`src/rtl/if_pkg.sv`:
```
// Shared types and constants for the instruction-fetch stage.
package if_pkg;

   localparam logic [31:0] RESET_PC_DEFAULT = 32'h0040_0000;
   localparam logic [31:0] NOP_INSTR        = 32'h0000_0000;

   // One fetched word together with the address of the following instruction.
   typedef struct packed {
      logic [31:0] instr;
      logic [31:0] pc4;
   } fetch_entry_t;

   typedef enum logic {
      RUN,
      WAIT_DS
   } redirect_state_t;

endpackage

```
`src/rtl/fetch_fifo.sv`:
```
// Small synchronous FIFO of fetch entries with occupancy count and flush.
module fetch_fifo
   import if_pkg::*;
#(
   parameter int unsigned DEPTH = 2,
   localparam int unsigned CNT_W = $clog2(DEPTH + 1),
   localparam int unsigned PTR_W = (DEPTH > 1) ? $clog2(DEPTH) : 1
) (
   input  logic               clk,
   input  logic               rst_n,
   input  logic               flush,
   input  logic               push,
   input  fetch_entry_t       wdata,
   input  logic               pop,
   output fetch_entry_t       rdata,
   output logic [CNT_W-1:0]   count
);

   fetch_entry_t mem [DEPTH];
   logic [PTR_W-1:0] rd_q, wr_q;
   logic [CNT_W-1:0] cnt_q;
   logic             do_push, do_pop;

   function automatic logic [PTR_W-1:0] ptr_inc(input logic [PTR_W-1:0] p);
      return (p == PTR_W'(DEPTH - 1)) ? '0 : p + 1'b1;
   endfunction

   // A push into a full FIFO is allowed only when the head leaves in the same cycle.
   always_comb begin
      do_pop  = pop && (cnt_q != '0);
      do_push = push && ((cnt_q != CNT_W'(DEPTH)) || do_pop);
   end

   // Pointer and occupancy state; flush empties the FIFO.
   always_ff @(posedge clk or negedge rst_n) begin
      if (!rst_n) begin
         rd_q  <= '0;
         wr_q  <= '0;
         cnt_q <= '0;
      end else if (flush) begin
         rd_q  <= '0;
         wr_q  <= '0;
         cnt_q <= '0;
      end else begin
         if (do_push) wr_q <= ptr_inc(wr_q);
         if (do_pop)  rd_q <= ptr_inc(rd_q);
         cnt_q <= cnt_q + CNT_W'(do_push) - CNT_W'(do_pop);
      end
   end

   // Storage array; contents are only meaningful below the occupancy count.
   always_ff @(posedge clk) begin
      if (do_push && !flush) mem[wr_q] <= wdata;
   end

   assign rdata = mem[rd_q];
   assign count = cnt_q;

endmodule

```
`src/rtl/fetch_unit.sv`:
```
// Instruction fetch: owns the PC, issues credit-limited req/gnt fetches, buffers returned
// words with PC+4 and handles decode redirects with an optional single delay slot.
module fetch_unit
   import if_pkg::*;
#(
   parameter logic [31:0] RESET_PC   = RESET_PC_DEFAULT,
   parameter int unsigned BUF_DEPTH  = 2,
   parameter int unsigned DELAY_SLOT = 1
) (
   input  logic        CLOCK,
   input  logic        RESET,
   input  logic        Stall_IN,
   input  logic [31:0] AltPC_IN,
   input  logic        AltPCEnable_IN,
   output logic        IMemReq_OUT,
   output logic [31:0] IMemAddr_OUT,
   input  logic        IMemGnt_IN,
   input  logic [31:0] IMemRdata_IN,
   input  logic        IMemRvalid_IN,
   output logic [31:0] Instruction_OUT,
   output logic [31:0] InstructionAddressPlus4_OUT,
   output logic        Valid_OUT
);

   localparam int unsigned        CNT_W     = $clog2(BUF_DEPTH + 1);
   localparam int unsigned        SUM_W     = CNT_W + 1;
   localparam logic [SUM_W-1:0]   DEPTH_SUM = SUM_W'(BUF_DEPTH);
   localparam logic               KEEP_DS   = (DELAY_SLOT != 0);

   redirect_state_t state_q, state_d;
   logic [31:0]     pc_q, pc_d, alt_q, alt_d;
   logic            hold_q, hold_d;
   logic            kill_next_q, kill_next_d;
   // Per in-flight slot (0 = oldest) flag: response is to be discarded. This is the drop
   // count kept positionally, so a kept response behind dropped ones is never lost.
   logic [BUF_DEPTH-1:0] kill_q, kill_d, kill_v;

   logic [CNT_W-1:0] buf_count, fly_count;
   fetch_entry_t     buf_head, fly_head, buf_wdata, fly_wdata;
   logic             buf_push, buf_pop, buf_flush;

   logic req, grant, accept;
   logic keep_buf, keep_fly, keep_grant, any_live, grant_live, grant_kill, s_empty;
   int   keep_idx, gidx;
   logic unused_fly_instr;

   fetch_fifo #(.DEPTH(BUF_DEPTH)) u_ibuf (
      .clk   (CLOCK),
      .rst_n (RESET),
      .flush (buf_flush),
      .push  (buf_push),
      .wdata (buf_wdata),
      .pop   (buf_pop),
      .rdata (buf_head),
      .count (buf_count)
   );

   fetch_fifo #(.DEPTH(BUF_DEPTH)) u_addrq (
      .clk   (CLOCK),
      .rst_n (RESET),
      .flush (1'b0),
      .push  (grant),
      .wdata (fly_wdata),
      .pop   (IMemRvalid_IN),
      .rdata (fly_head),
      .count (fly_count)
   );

   assign unused_fly_instr = ^fly_head.instr;

   // Credits, handshake and redirect classification: which item of S survives a redirect.
   always_comb begin
      req        = ((SUM_W'(buf_count) + SUM_W'(fly_count)) < DEPTH_SUM) || hold_q;
      grant      = req && IMemGnt_IN;
      accept     = AltPCEnable_IN && !Stall_IN;
      keep_buf   = KEEP_DS && (buf_count != '0);
      any_live   = 1'b0;
      keep_idx   = 0;
      for (int i = BUF_DEPTH - 1; i >= 0; i--) begin
         if ((CNT_W'(i) < fly_count) && !kill_q[i]) begin
            any_live = 1'b1;
            keep_idx = i;
         end
      end
      keep_fly   = KEEP_DS && !keep_buf && any_live;
      grant_live = grant && !kill_next_q;
      keep_grant = KEEP_DS && (buf_count == '0) && !any_live && grant_live;
      s_empty    = (buf_count == '0) && !any_live && !grant_live;
      kill_v     = kill_q;
      if (accept) begin
         for (int i = 0; i < BUF_DEPTH; i++) begin
            if ((CNT_W'(i) < fly_count) && !(keep_fly && (i == keep_idx))) kill_v[i] = 1'b1;
         end
      end
      grant_kill = kill_next_q || (accept && !keep_grant);
   end

   // Next-state: PC, pending redirect FSM, drop flags and buffer controls.
   always_comb begin
      state_d     = state_q;
      pc_d        = pc_q;
      alt_d       = alt_q;
      kill_next_d = kill_next_q;
      hold_d      = req && !IMemGnt_IN;

      if (grant) begin
         if (accept)                                pc_d = AltPC_IN;
         else if (kill_next_q || state_q == WAIT_DS) pc_d = alt_q;
         else                                       pc_d = pc_q + 32'd4;
         kill_next_d = 1'b0;
         state_d     = RUN;
      end else if (accept) begin
         if (KEEP_DS && s_empty && !kill_next_q) begin
            // The next sequential request becomes the delay slot.
            state_d = WAIT_DS;
            alt_d   = AltPC_IN;
         end else if (req) begin
            // The shown request cannot be withdrawn; drop it and redirect after its grant.
            kill_next_d = 1'b1;
            alt_d       = AltPC_IN;
         end else begin
            pc_d = AltPC_IN;
         end
      end

      kill_d = IMemRvalid_IN ? (kill_v >> 1) : kill_v;
      gidx   = int'(fly_count) - (IMemRvalid_IN ? 1 : 0);
      if (grant) begin
         for (int i = 0; i < BUF_DEPTH; i++) begin
            if (i == gidx) kill_d[i] = grant_kill;
         end
      end

      buf_push        = IMemRvalid_IN && !kill_v[0];
      buf_wdata.instr = IMemRdata_IN;
      buf_wdata.pc4   = fly_head.pc4;
      buf_pop         = (buf_count != '0) && !Stall_IN;
      buf_flush       = accept && (!KEEP_DS || keep_buf);
      fly_wdata.instr = pc_q;
      fly_wdata.pc4   = pc_q + 32'd4;
   end

   // Pending-redirect state register.
   always_ff @(posedge CLOCK or negedge RESET) begin
      if (!RESET) state_q <= RUN;
      else        state_q <= state_d;
   end

   // PC, latched target, handshake hold and drop bookkeeping.
   always_ff @(posedge CLOCK or negedge RESET) begin
      if (!RESET) begin
         pc_q        <= RESET_PC;
         alt_q       <= '0;
         hold_q      <= 1'b0;
         kill_next_q <= 1'b0;
         kill_q      <= '0;
      end else begin
         pc_q        <= pc_d;
         alt_q       <= alt_d;
         hold_q      <= hold_d;
         kill_next_q <= kill_next_d;
         kill_q      <= kill_d;
      end
   end

   // Outputs; the head is replaced by a NOP with zero PC+4 when the buffer is empty.
   always_comb begin
      IMemReq_OUT                 = RESET && req;
      IMemAddr_OUT                = pc_q;
      Valid_OUT                   = (buf_count != '0);
      Instruction_OUT             = NOP_INSTR;
      InstructionAddressPlus4_OUT = 32'h0;
      if (buf_count != '0) begin
         Instruction_OUT             = buf_head.instr;
         InstructionAddressPlus4_OUT = buf_head.pc4;
      end
   end

endmodule

```
`config.mk`:
```
export PLATFORM = ihp-sg13g2
export DESIGN_NAME = fetch_unit
export DESIGN_NICKNAME = d
export VERILOG_FILES = /design/src/rtl/if_pkg.sv /design/src/rtl/fetch_fifo.sv /design/src/rtl/fetch_unit.sv
export SDC_FILE = /design/constraint.sdc
export NUM_CORES = 1
export LEC_CHECK = 0
export BUFFER_PORTS_ARGS = -buffer_cell sg13g2_buf_2
export CORE_MARGIN = 20
export CORE_UTILIZATION = 45
export CTS_CLUSTER_SIZE = 4
export DETAILED_ROUTE_END_ITERATION = 10
export PLACE_DENSITY_LB_ADDON = 0.08
export SLEW_MARGIN = 20
export SYNTH_ARGS = -nofsm -noshare
export SYNTH_HDL_FRONTEND = slang
export SYNTH_SLANG_ARGS = --single-unit
```
`constraint.sdc`:
```
create_clock -name CLOCK -period 2.55 [get_ports CLOCK]
set_input_delay 0.6375 -clock CLOCK [delete_from_list [all_inputs] [get_ports CLOCK]]
set_output_delay 0.6375 -clock CLOCK [all_outputs]
set_load 0.05 [all_outputs]
```
# Word level (Yosys, flattened, before mapping)
# Memory sizes are Yosys's and may differ from the RTL's.
# Cells that the tools add are included.
# totals
word_cells	135
regBits	77
ram_bits	256
n_memories	2
out_inout_bits	98
# op_classes
n_lt_le_gt_ge	3
reduce_logical	58
muxes	42
bitwise	1
n_eq_ne	6
add_sub_neg	11
# mem_list
memory	words	width	read_ports	rd_ports_with_merged_regs	write_ports	line_no	rtl
u_addrq.mem	2	64	1	0	1	fetch_fifo.sv:19	fetch_entry_t mem [DEPTH];
u_ibuf.mem	2	64	1	0	1	fetch_fifo.sv:19	
# op_table
cell	n
$mux W32	10
$logic_not A32 Y1	2
$add A32 B3 Y32 const B	1
$eq A2 B32 Y1 const A	1
$mux W1	28
$logic_and A1 B1 Y1	25
$reduce_bool A2 Y1	8
$logic_not A1 Y1	13
$reduce_and A3 Y1	3
$mux W2	4
$logic_or A1 B1 Y1	5
$add A1 B1 Y1 const B	4
$add A2 B1 Y2	2
$lt A1 B2 Y1 const A	2
$ne A2 B1 Y1 const B	2
$ne A2 B2 Y1 const B	2
$sub A2 B1 Y2	2
$add A2 B2 Y3	1
$eq A2 B3 Y1 const A	1
$lt A3 B2 Y1 const B	1
$sub A2 B1 Y3	1
$logic_not A2 Y1	1
$reduce_and A2 Y1	1
$not A1 Y1	1

# Logic depth before layout (Yosys ltp)
# Gate-level depths: netlist (run 1).
# depth
word_depth	16
depth_mapped	11
depth_no_buf	7

# By module
# Synthesis (run 1) repeated with hierarchy kept, for this count alone.
# unflattened
hier_cells	1293
area_unflattened_um2	29648.5
# modules_own_cells
module	seq_area_each_um2	n_inst	area_each_um2	cells_each
fetch_fifo	6466.5	2	10688.6	370
fetch_unit	3380.2	1	8271.2	553

# Worst setup path after synthesis (run 1)
# OpenSTA, ideal clock, no wires.
# synth_timing
path_type	input to register
startpoint	input port Stall_IN
endpoint	memory u_ibuf.mem[0][10] in the netlist's numbering
stages	9
arrival_time_ns	1.677
setup_time_ns	0.122
setup_slack_ns	0.751
path_cell_list	buf_2 -> nand2b_1 -> buf_2 -> nor3_1 -> nand2b_1 -> nor3_1 -> buf_2 -> buf_2 -> mux2_1
# synth_between
elab_chain_cells	9
elab_cells_between_ends	14
classes_between	3 x mux; 11 x reduce/logical
# synth_rtl
element	line_no	rtl
from (decl)	fetch_unit.sv:12	input logic Stall_IN,
$logic_not A1 Y1 *	fetch_unit.sv:75, fetch_unit.sv:137	
$logic_and A1 B1 Y1	fetch_unit.sv:75	accept = AltPCEnable_IN && !Stall_IN;
$mux W2	fetch_unit.sv:90	if (accept) begin
$logic_not A1 Y1	fetch_unit.sv:134	buf_push = IMemRvalid_IN && !kill_v[0];
$logic_and A1 B1 Y1	fetch_unit.sv:134	
$logic_and A1 B1 Y1	fetch_fifo.sv:31	do_push = push && ((cnt_q != CNT_W'(DEPTH)) || do_pop);
$logic_and A1 B1 Y1 *	fetch_fifo.sv:53	if (do_push && !flush) mem[wr_q] <= wdata;
$mux W1 *	fetch_fifo.sv:53	
$mux W1 (not written as such) *	fetch_fifo.sv:53	
to (decl)	fetch_fifo.sv:19	
# Mark *: on every way between the ends. The rest lies on a longest branch, timed or not.

# Worst setup path in the final report (run 1)
# layout_timing
startpoint	register u_ibuf.rd_q
endpoint	output port InstructionAddressPlus4_OUT[2]
# layout_between
elab_chain_cells	2
# layout_rtl
element	line_no	rtl
from (decl)	fetch_fifo.sv:20	logic [PTR_W-1:0] rd_q, wr_q;
from (signal assigned)	fetch_fifo.sv:46	if (do_pop) rd_q <= ptr_inc(rd_q);
$mem_v2 Z2 W64	n/a	
$mux W32	fetch_unit.sv:173	if (buf_count != '0) begin
to (decl)	fetch_unit.sv:21	output logic [31:0] InstructionAddressPlus4_OUT,
# Every way passes these cells.

==> flow_summary_export.csv, run 1 <==
group,metric,value,unit
floorplanning,nWellTaps,0,
synth,yosysUniqueCellTypes,33,
clock_tree,hold_buffers,0,
critical_path,crit_path_frequent_cell,"buf_1",
power_and_ir_drop,p_per_area,756,mW/mm2
clock_tree,cts_tree,"done",
timing,fin_hold_ws,279,ps
clock_tree,cts_resized,0,
synth,avgSynthCellArea,19.0,um2
clock_tree,clock_path_buffers,3,
critical_path,worst-path-buf-inv,4,
drt,drt-initial-drc-count,376,
clock_tree,ctsHtreeMaxLevel,4,
global_route,grt_max_degree,17,
floorplanning,core,0.0524,mm2
drt,wl_metal3,22.3,mm
timing,hold_viol_final,0,
timing,final_max_slew_viol_count,0,
finish,drive_above_1_share,16.9,%
drt,wl,45.5,mm
timing,relSlewSlack,80.1,%
run,drv_cap,0,
drt,wl_metal4,480,um
critical_path,crit_required,1910,ps
power_and_ir_drop,irDropWorstVdd,0.0284,V
min_path,min_path_cells,2,
timing,grt_setup_unrepaired,"false",
finish,final_cell_mix,"dfrbpq_1 (269), mux2_1 (208), tiehi (192), buf_2 (179), nand2_1 (138)",
clock_tree,cts-root-buf,"buf_8",
drt,wl_per_cell,26.2,um
critical_path,crit_type,"flip-flop to primary output",
clock_tree,worstSkewPairLatency,390,ps
clock_tree,numCtsBuffers,85,
critical_path,arrival,1610,ps
finish,fill_cells,2634,
critical_path,endpoint_kind,"primary output",
global_route,grt_pass1_wl,70.5,mm
critical_path,cpPeakStageDelay,320,ps
drt,drc,0,
timing,tightest_slew,499,ps
status,status,"finished, violations left",
status,violations,"fanout limit",
clock_tree,clk_pin_slew,20,ps
synth,synth_top_area_share,54.8,%
synth,synthCells,1266,
synth,ys_seq_elements,269,
floorplanning,die_area,0.0735,mm2
finish,final_common_cell,"dfrbpq_1",
synth,yosys_warnings,1,
placement,numPortBuffers,167,
synth,yosys-top-cells-area,"dfrbpq_1 (55%), mux2_1 (16%), a21oi_1 (4.5%), nand2_1 (4.2%), buf_1 (2.7%)",
timing,setup-violations-final,0,
finish,final_nets,1796,
timing,clock.fmax,446,MHz
critical_path,path_max_fanout,8,
drt,drt-metal2-wl,22.8,mm
synth,synth_top_area_cell,"dfrbpq_1",
floorplanning,io_pins,168,
critical_path,cp_cell_sequence,"buf_4, buf_1, buf_1, nand2_1, a21oi_1, buf_2",
placement,place_hpwl,35.3,mm
timing,fin_skew,6.93,ps
drt,first_pass_iters,4,
clock_tree,clock_sinks,269,
global_route,grt_pass1_vias,10600,
critical_path,cp-start-kind,"flip-flop",
finish,syn2layout_area_growth,30.9,%
global_route,grt_use_total,8.18,%
floorplanning,die_width,271,um
timing,fin_tns_setup,0,ps
floorplanning,initial_core_util,45.9,%
global_route,overflow,0,
drt,vias,9633,
min_path,hold_path_class,"flip-flop to flip-flop",
synth,syn_area,0.0240,mm2
floorplanning,die_h,271,um
critical_path,path_depth,6,
synth,synth-seq-area-share,54.8,%
critical_path,cp_slowest_cell,"dfrbpq_1",
drt,vias_per_cell,5.54,
floorplanning,fp-row-count,60,
finish,diodes,0,
clock_tree,postCtsSetupBuffers,0,
critical_path,crit_family,"buffers and inverters",
timing,drv_fanout,1,
global_route,grt_antenna_before_repair,0,
placement,place_congestion,0.517,
timing,finalCritPeriodShare,87.9,%
critical_path,ff2ff_path_depth,9,
timing,fin_crit,2240,ps
power_and_ir_drop,leakagePower,1.56,uW
drt,ant_nets,0,
layout make-up:
cell class / instances / area (um2) / share of cell area, %
clock buffers: 97 / 4380 / 13.9
clock inverters: 2 / 12.7 / 0.0404
flip-flops and latches: 269 / 13200 / 41.9
inverters: 20 / 109 / 0.346
repair buffers: 318 / 2770 / 8.79
tie cells: 192 / 1390 / 4.43
multi-input cells: 840 / 9620 / 30.6
stage by stage:
| step | cell area, um2 | worst slack, ps | power [uW] | cells | utilization (%) |
|---|---|---|---|---|---|
| finish | 31500 | 307 | 23800 | 1738 | 60.1 |
| global route | 31500 | 133 | 24900 | 1738 | 60.1 |
| CTS | 31500 | 231 | 24000 | 1738 | 60.1 |
| detailed placement | 27100 | 260 | 16600 | 1639 | 51.7 |
| global placement | 27100 | 310 | 16500 | 1639 | 51.7 |
| floorplan | 25400 | 751 | 14600 | 1457 | - |
where the power goes:
group | internal (uW) | switching (uW)
clock network | 5470 | 1800
registers | 8640 | 864
logic | 2920 | 4070
layer usage:
metal | up-vias | GRT usage (%) | share of wire, %
Metal5 | - | 0 | 0
Metal4 | 0 | 0.0236 | 1.1
Metal3 | 88 | 14.6 | 49
Metal2 | 4263 | 18.5 | 50
Metal1 | 5282 | - | -
tightest hold or removal path, delay by kind of cell (launching register included):
| family | cells | cell delay (ps) |
|---|---|---|
| flops | 1 | 170 |
| simple gates | 1 | 40 |
| compound gates | 1 | 40 |
path summary, 6_finish.rpt:
check | startpoint | to | slack, ps
min in group asynchronous | RESET | alt_q[11] | 610
worst min register to register | u_addrq.mem[0][5] | u_addrq.mem[0][5] | 280
worst max register to register | u_ibuf.count[1] | u_addrq.mem[1][33] | 670
worst min-delay path | u_addrq.mem[0][5] | u_addrq.mem[0][5] | 280
max in group asynchronous | RESET | alt_q[27] | 1280
worst max-delay path | u_ibuf.rd_q | InstructionAddressPlus4_OUT[2] | 310
cells in the mapped netlist:
| library cell | count |
|---|---|
| a21o_1 | 17 |
| a21oi_1 | 118 |
| a221oi_1 | 12 |
| a22oi_1 | 12 |
| and2_1 | 9 |
| and3_1 | 6 |
| and4_1 | 1 |
| buf_1 | 89 |
| buf_2 | 42 |
| buf_4 | 3 |
| buf_8 | 2 |
| dfrbpq_1 | 269 |
| inv_1 | 20 |
| mux2_1 | 208 |
| nand2_1 | 138 |
| nand2b_1 | 68 |
| nand3_1 | 37 |
| nand3b_1 | 4 |
| nand4_1 | 8 |
| nor2_1 | 61 |
| nor2_2 | 1 |
| nor2b_1 | 8 |
| nor3_1 | 13 |
| nor3_2 | 1 |
| nor4_1 | 9 |
| nor4_2 | 3 |
| o21ai_1 | 64 |
| or2_1 | 2 |
| or3_1 | 5 |
| or4_1 | 1 |
| tiehi | 1 |
| xnor2_1 | 26 |
| xor2_1 | 8 |
logic make-up after synthesis:
group / Yosys count / synth area share, %
compound gates: 223 / 9.03
other cells: 1 / 0.0302
flops: 269 / 54.8
simple gates: 375 / 13.2
buf+inv: 156 / 5.10
mux: 208 / 15.7
xor+xnor: 34 / 2.05
flip-flops by register name (all words and copies together) (netlist names):
register / flops
u_addrq.rd_q: 1
u_ibuf.mem: 128
IMemAddr_OUT: 32
u_addrq.count: 2
u_addrq.mem: 64
kill_q: 2
u_ibuf.wr_q: 1
u_addrq.wr_q: 1
u_ibuf.count: 2
kill_next_q: 1
alt_q: 32
hold_q: 1
state_q: 1
u_ibuf.rd_q: 1
Power figures use the tool's default switching activity.
==> inputs of run 2 (changes only) <==
BUFFER_PORTS_ARGS = -buffer_cell sg13g2_buf_4   (was -buffer_cell sg13g2_buf_2)
SLEW_MARGIN = default   (was 20)
==> run 2 against run 1 <==
Die area unchanged; clock skew increased by 6.9 ps; via count is 0.11% higher; non-clock buffer count down 8; sequential power about the same; critical path type unchanged; global-route usage grew 0.11 points; cell area grew 2.5%; setup slack worse by 68 ps; critical path depth is the same; cell count is 0.46% lower; the run still ends with fanout limit unresolved; fmax decreased by 2.9%.
==> flow_summary_export.csv, run 2 (same netlist as run 1, synthesis figures left out) <==
group,metric,value,unit
status,status,"finished, violations left",
status,violations,"fanout limit",
min_path,hold_path_class,"flip-flop to flip-flop",
placement,place_hpwl,36.2,mm
placement,place_congestion,0.518,
drt,wl,46.1,mm
finish,final_cell_mix,"dfrbpq_1 (269), mux2_1 (208), tiehi (192), buf_4 (168), nand2_1 (138)",
finish,multi_input_area,0.00962,mm2
critical_path,arrival,1670,ps
critical_path,endpoint_kind,"primary output",
global_route,overflow,0,
floorplanning,nWellTaps,0,
floorplanning,core,0.0524,mm2
timing,fin_hold_ws,277,ps
finish,diodes,0,
finish,drive_above_1_share,16.9,%
finish,final_common_cell,"dfrbpq_1",
clock_tree,ctsHtreeMaxLevel,4,
critical_path,cp-start-kind,"flip-flop",
drt,wl_per_cell,26.6,um
timing,fin_skew,13.8,ps
floorplanning,die_width,271,um
drt,vias,9644,
floorplanning,die_area,0.0735,mm2
drt,wl_metal3,22.5,mm
drt,vias_per_cell,5.57,
min_path,worstHoldStart,"u_addrq.mem[0][25]",
clock_tree,postCtsSetupBuffers,0,
floorplanning,io_pins,168,
drt,first_pass_iters,4,
critical_path,crit_path_start,"u_ibuf.count[0]",
timing,drv_fanout,1,
timing,fin_tns_setup,0,ps
power_and_ir_drop,p_per_area,749,mW/mm2
finish,final_nets,1788,
drt,drt-initial-drc-count,281,
placement,numPortBuffers,167,
critical_path,crit_type,"flip-flop to primary output",
drt,wl_metal4,397,um
finish,syn2layout_area_growth,34.2,%
timing,relSlewSlack,83.8,%
timing,final_max_slew_viol_count,0,
finish,fill_cells,2557,
timing,clock.fmax,433,MHz
min_path,min_path_cells,2,
power_and_ir_drop,leakagePower,1.54,uW
floorplanning,die_h,271,um
finish,largest-register,"u_ibuf.mem",
global_route,grt_use_total,8.29,%
clock_tree,clock_sinks,269,
timing,finalCritPeriodShare,90.6,%
finish,top_regs,"u_ibuf.mem x128, u_addrq.mem x64",
critical_path,path_max_fanout,8,
power_and_ir_drop,total_power,24200,uW
clock_tree,clk_pin_slew,20,ps
finish,seq_area,0.0132,mm2
floorplanning,fp-row-count,60,
timing,fin_crit,2310,ps
run,drv_cap,0,
clock_tree,clock_path_buffers,3,
critical_path,r2r-start,"u_ibuf.count[1]",
clock_tree,cts_tree,"done",
drt,ant_nets,0,
timing,grt_setup_unrepaired,"false",
timing,setup-violations-final,0,
drt,drt-metal2-wl,23.2,mm
critical_path,ff2ff_path_depth,11,
clock_tree,numCtsBuffers,85,
critical_path,cp_slowest_cell,"nor2_1",
critical_path,cp_cell_sequence,"nor2_1, buf_1, buf_4, buf_1, a21oi_1, buf_4",
global_route,grt_pass1_vias,10500,
clock_tree,cts_resized,0,
critical_path,crit_required,1910,ps
floorplanning,initial_core_util,45.9,%
clock_tree,hold_buffers,0,
drt,drc,0,
critical_path,cpPeakStageDelay,310,ps
global_route,grt_pass1_wl,71.4,mm
timing,tightest_slew,407,ps
global_route,grt_max_degree,17,
power_and_ir_drop,irDropWorstVdd,0.0213,V
finish,largest_register_ffs,128,
timing,hold_viol_final,0,
clock_tree,cts-root-buf,"buf_8",
clock_tree,worstSkewPairLatency,400,ps
global_route,grt_antenna_before_repair,0,
[run 2: cell type report]
class / count / area share, %
Clock buffer: 97 / 13.6
Clock inverter: 2 / 0.0394
Inverter: 20 / 0.338
Multi-Input combinational cell: 840 / 29.8
Sequential cell: 269 / 40.9
Tie cell: 192 / 4.32
Timing Repair Buffer: 310 / 11.0
[run 2: report_power, final]
part           switching [uW]  internal [uW]
sequential                863           8640
clock                    1830           5470
combinational            4120           3230
[run 2: path summary, 6_finish.rpt]
| kind | end | slack, ps |
|---|---|---|
| worst min register to register | u_addrq.mem[0][25] | 280 |
| worst max register to register | alt_q[26] | 610 |
| worst max-delay path | Instruction_OUT[4] | 240 |
| max in group asynchronous | IMemAddr_OUT[27] | 1340 |
| min in group asynchronous | IMemAddr_OUT[3] | 460 |
| worst min-delay path | u_addrq.mem[0][25] | 280 |
[run 2: critical path, delay by kind of cell, from the launching register on]
| kind | cells | cell delay (ps) |
|---|---|---|
| buffers and inverters | 4 | 680 |
| and+or+nand+nor | 1 | 310 |
| DFF | 1 | 210 |
| AOI/OAI and AO/OA | 1 | 70 |
[run 2: routing by layer]
metal / part of all wire [%] / vias to the layer above / track usage, %
Metal4: 0.86 / 0 / 0.0530
Metal3: 49 / 69 / 14.6
Metal5: 0 / - / 0
Metal1: - / 5275 / -
Metal2: 50 / 4300 / 18.9
[run 2: through the flow]
step | instance area (um2) | setup slack, ps | util (%) | instances
2_1_floorplan | 25400 | 751 | - | 1457
3_3_place_gp | 27900 | 371 | 53.2 | 1631
3_5_place_dp | 27900 | 332 | 53.2 | 1631
4_1_cts | 32200 | 185 | 61.6 | 1730
5_1_grt | 32200 | 54.3 | 61.6 | 1730
6_report | 32200 | 239 | 61.6 | 1730
==> inputs of run 3 (changes only) <==
BUFFER_PORTS_ARGS = default   (was -buffer_cell sg13g2_buf_4)
DONT_BUFFER_PORTS = 1   (was default)
==> run 3 against run 2 <==
The run still ends with fanout limit unresolved; sequential share of layout area increased by 3.1 points; fmax increased by 0.79%; non-clock buffer count decreased by 157; power decreased by 3.5%; setup slack improved by 18 ps; clock skew decreased by 2.3 ps; combinational power decreased by 17%; register-to-register slack got worse by 20 ps; core utilization decreased by 4.4 points; die area unchanged; clock-buffer cell count unchanged; critical path type unchanged; largest cell class unchanged; largest power group unchanged.
==> flow_summary_export.csv, run 3 (same netlist as run 1, synthesis figures left out) <==
group,metric,value,unit
floorplanning,nWellTaps,0,
min_path,whs_endpoint,"u_addrq.mem[0][5]",
placement,place_congestion,0.514,
finish,diodes,0,
finish,drive_above_1_share,8.33,%
critical_path,arrival,1650,ps
power_and_ir_drop,p_per_area,779,mW/mm2
critical_path,r2r-start,"IMemAddr_OUT[5]",
placement,numPortBuffers,0,
clock_tree,clk_pin_slew,20,ps
finish,final_common_cell,"dfrbpq_1",
critical_path,r2r-end,"u_addrq.mem[0][31]",
drt,wl_metal3,22.5,mm
clock_tree,cts-root-buf,"buf_8",
floorplanning,die_h,271,um
finish,top_regs,"u_ibuf.mem x128, u_addrq.mem x64",
timing,fin_crit,2290,ps
critical_path,crit_path_start,"u_ibuf.count[0]",
timing,relSlewSlack,79.3,%
timing,hold_viol_final,0,
clock_tree,postCtsSetupBuffers,0,
clock_tree,hold_buffers,0,
global_route,grt_use_total,8.07,%
critical_path,r2r_slack,590,ps
drt,wl_metal4,656,um
status,status,"finished, violations left",
clock_tree,clock_path_buffers,3,
drt,vias_per_cell,5.85,
placement,placed_area,0.0256,mm2
placement,place_hpwl,34.1,mm
drt,drt-metal2-wl,22.0,mm
finish,final_nets,1631,
timing,clock.fmax,436,MHz
status,violations,"fanout limit",
floorplanning,core,0.0524,mm2
global_route,grt_pass1_vias,10000,
drt,first_pass_iters,4,
drt,wl_per_cell,28.7,um
global_route,grt_antenna_before_repair,0,
critical_path,ff2ff_path_depth,6,
clock_tree,cts_tree,"done",
finish,fill_cells,2675,
clock_tree,clock_sinks,269,
power_and_ir_drop,leakagePower,1.64,uW
global_route,overflow,0,
floorplanning,initial_core_util,45.9,%
critical_path,crit_required,1910,ps
floorplanning,die_area,0.0735,mm2
finish,final_cell_area,0.0299,mm2
clock_tree,worstSkewPairLatency,400,ps
timing,grt_setup_unrepaired,"false",
critical_path,crit_type,"flip-flop to primary output",
drt,ant_nets,0,
global_route,grt_max_degree,79,
timing,setup-violations-final,0,
run,drv_cap,0,
critical_path,path_max_fanout,8,
finish,largest_register_ffs,128,
drt,wl,45.2,mm
drt,drc,0,
timing,fin_tns_setup,0,ps
min_path,hold_path_class,"flip-flop to flip-flop",
timing,finalCritPeriodShare,89.9,%
drt,drt-initial-drc-count,277,
critical_path,endpoint_kind,"primary output",
floorplanning,fp-row-count,60,
global_route,grt_pass1_wl,68.9,mm
drt,vias,9202,
critical_path,cp-start-kind,"flip-flop",
floorplanning,die_width,271,um
timing,final_max_slew_viol_count,0,
min_path,worstHoldStart,"u_addrq.mem[0][5]",
finish,syn2layout_area_growth,24.6,%
floorplanning,io_pins,168,
clock_tree,numCtsBuffers,85,
finish,largest-register,"u_ibuf.mem",
timing,tightest_slew,519,ps
timing,drv_fanout,1,
min_path,min_path_cells,2,
timing,fin_skew,11.5,ps
finish,final_cell_mix,"dfrbpq_1 (269), mux2_1 (208), tiehi (192), nand2_1 (138), buf_1 (126)",
clock_tree,ctsHtreeMaxLevel,4,
power_and_ir_drop,irDropWorstVdd,0.0251,V
## run 3: worst max-delay path by stage
| stage | slack (ps) | to |
|---|---|---|
| after global routing | 80 | Instruction_OUT[5] |
| after detailed placement | 380 | u_ibuf.mem[0][37] |
| after CTS | 80 | Instruction_OUT[2] |
| after floorplan | 750 | u_ibuf.mem[0][10] |
| final | 260 | Instruction_OUT[4] |
| after global placement | 480 | u_ibuf.mem[0][35] |
## run 3: stage by stage
| step | instances | power (uW) | setup WS (ps) | utilization [%] | hold slack (ps) |
|---|---|---|---|---|---|
| after floorplan | 1457 | 14600 | 751 | - | 262 |
| after global placement | 1474 | 16000 | 481 | 48.8 | 271 |
| after detailed placement | 1474 | 16100 | 381 | 48.8 | 276 |
| after CTS | 1573 | 23500 | 80.5 | 57.2 | 282 |
| after global routing | 1573 | 24500 | 78.1 | 57.2 | 277 |
| final | 1573 | 23300 | 258 | 57.2 | 280 |
## run 3: power by group
part / total (uW) / switching, uW / internal, uW
registers: 9880 / 1240 / 8640
clock network: 7330 / 1860 / 5470
logic: 6110 / 3580 / 2530
total: 23300 / 6680 / 16600
## run 3: repair_timing
action                                  in CTS  in global routing
gates resized for setup                      0                  1
hold endpoints to repair                     0                  0
endpoints found under the setup margin       0                 21
## run 3: area by class of cell
| class | instances | area, um2 | area share [%] |
|---|---|---|---|
| flip-flops and latches | 269 | 13200 | 44.0 |
| multi-input cells | 840 | 9630 | 32.1 |
| clock buffers | 97 | 4380 | 14.6 |
| tie cells | 192 | 1390 | 4.65 |
| repair buffers | 153 | 1250 | 4.17 |
| inverters | 20 | 109 | 0.364 |
| clock inverters | 2 | 12.7 | 0.0424 |
## run 3: critical path: stages, from the launching register on
cell	delay, ps
dfrbpq_1	230
nor2_2	120
buf_1	170
buf_1	160
buf_1	170
a21oi_1	410
## run 3: metal layers
layer	GRT usage [%]	vias up	share of wire, %
Metal1	-	4958	-
Metal5	0	-	0
Metal3	14.6	84	50
Metal2	17.9	4160	49
Metal4	0.0177	0	1.5
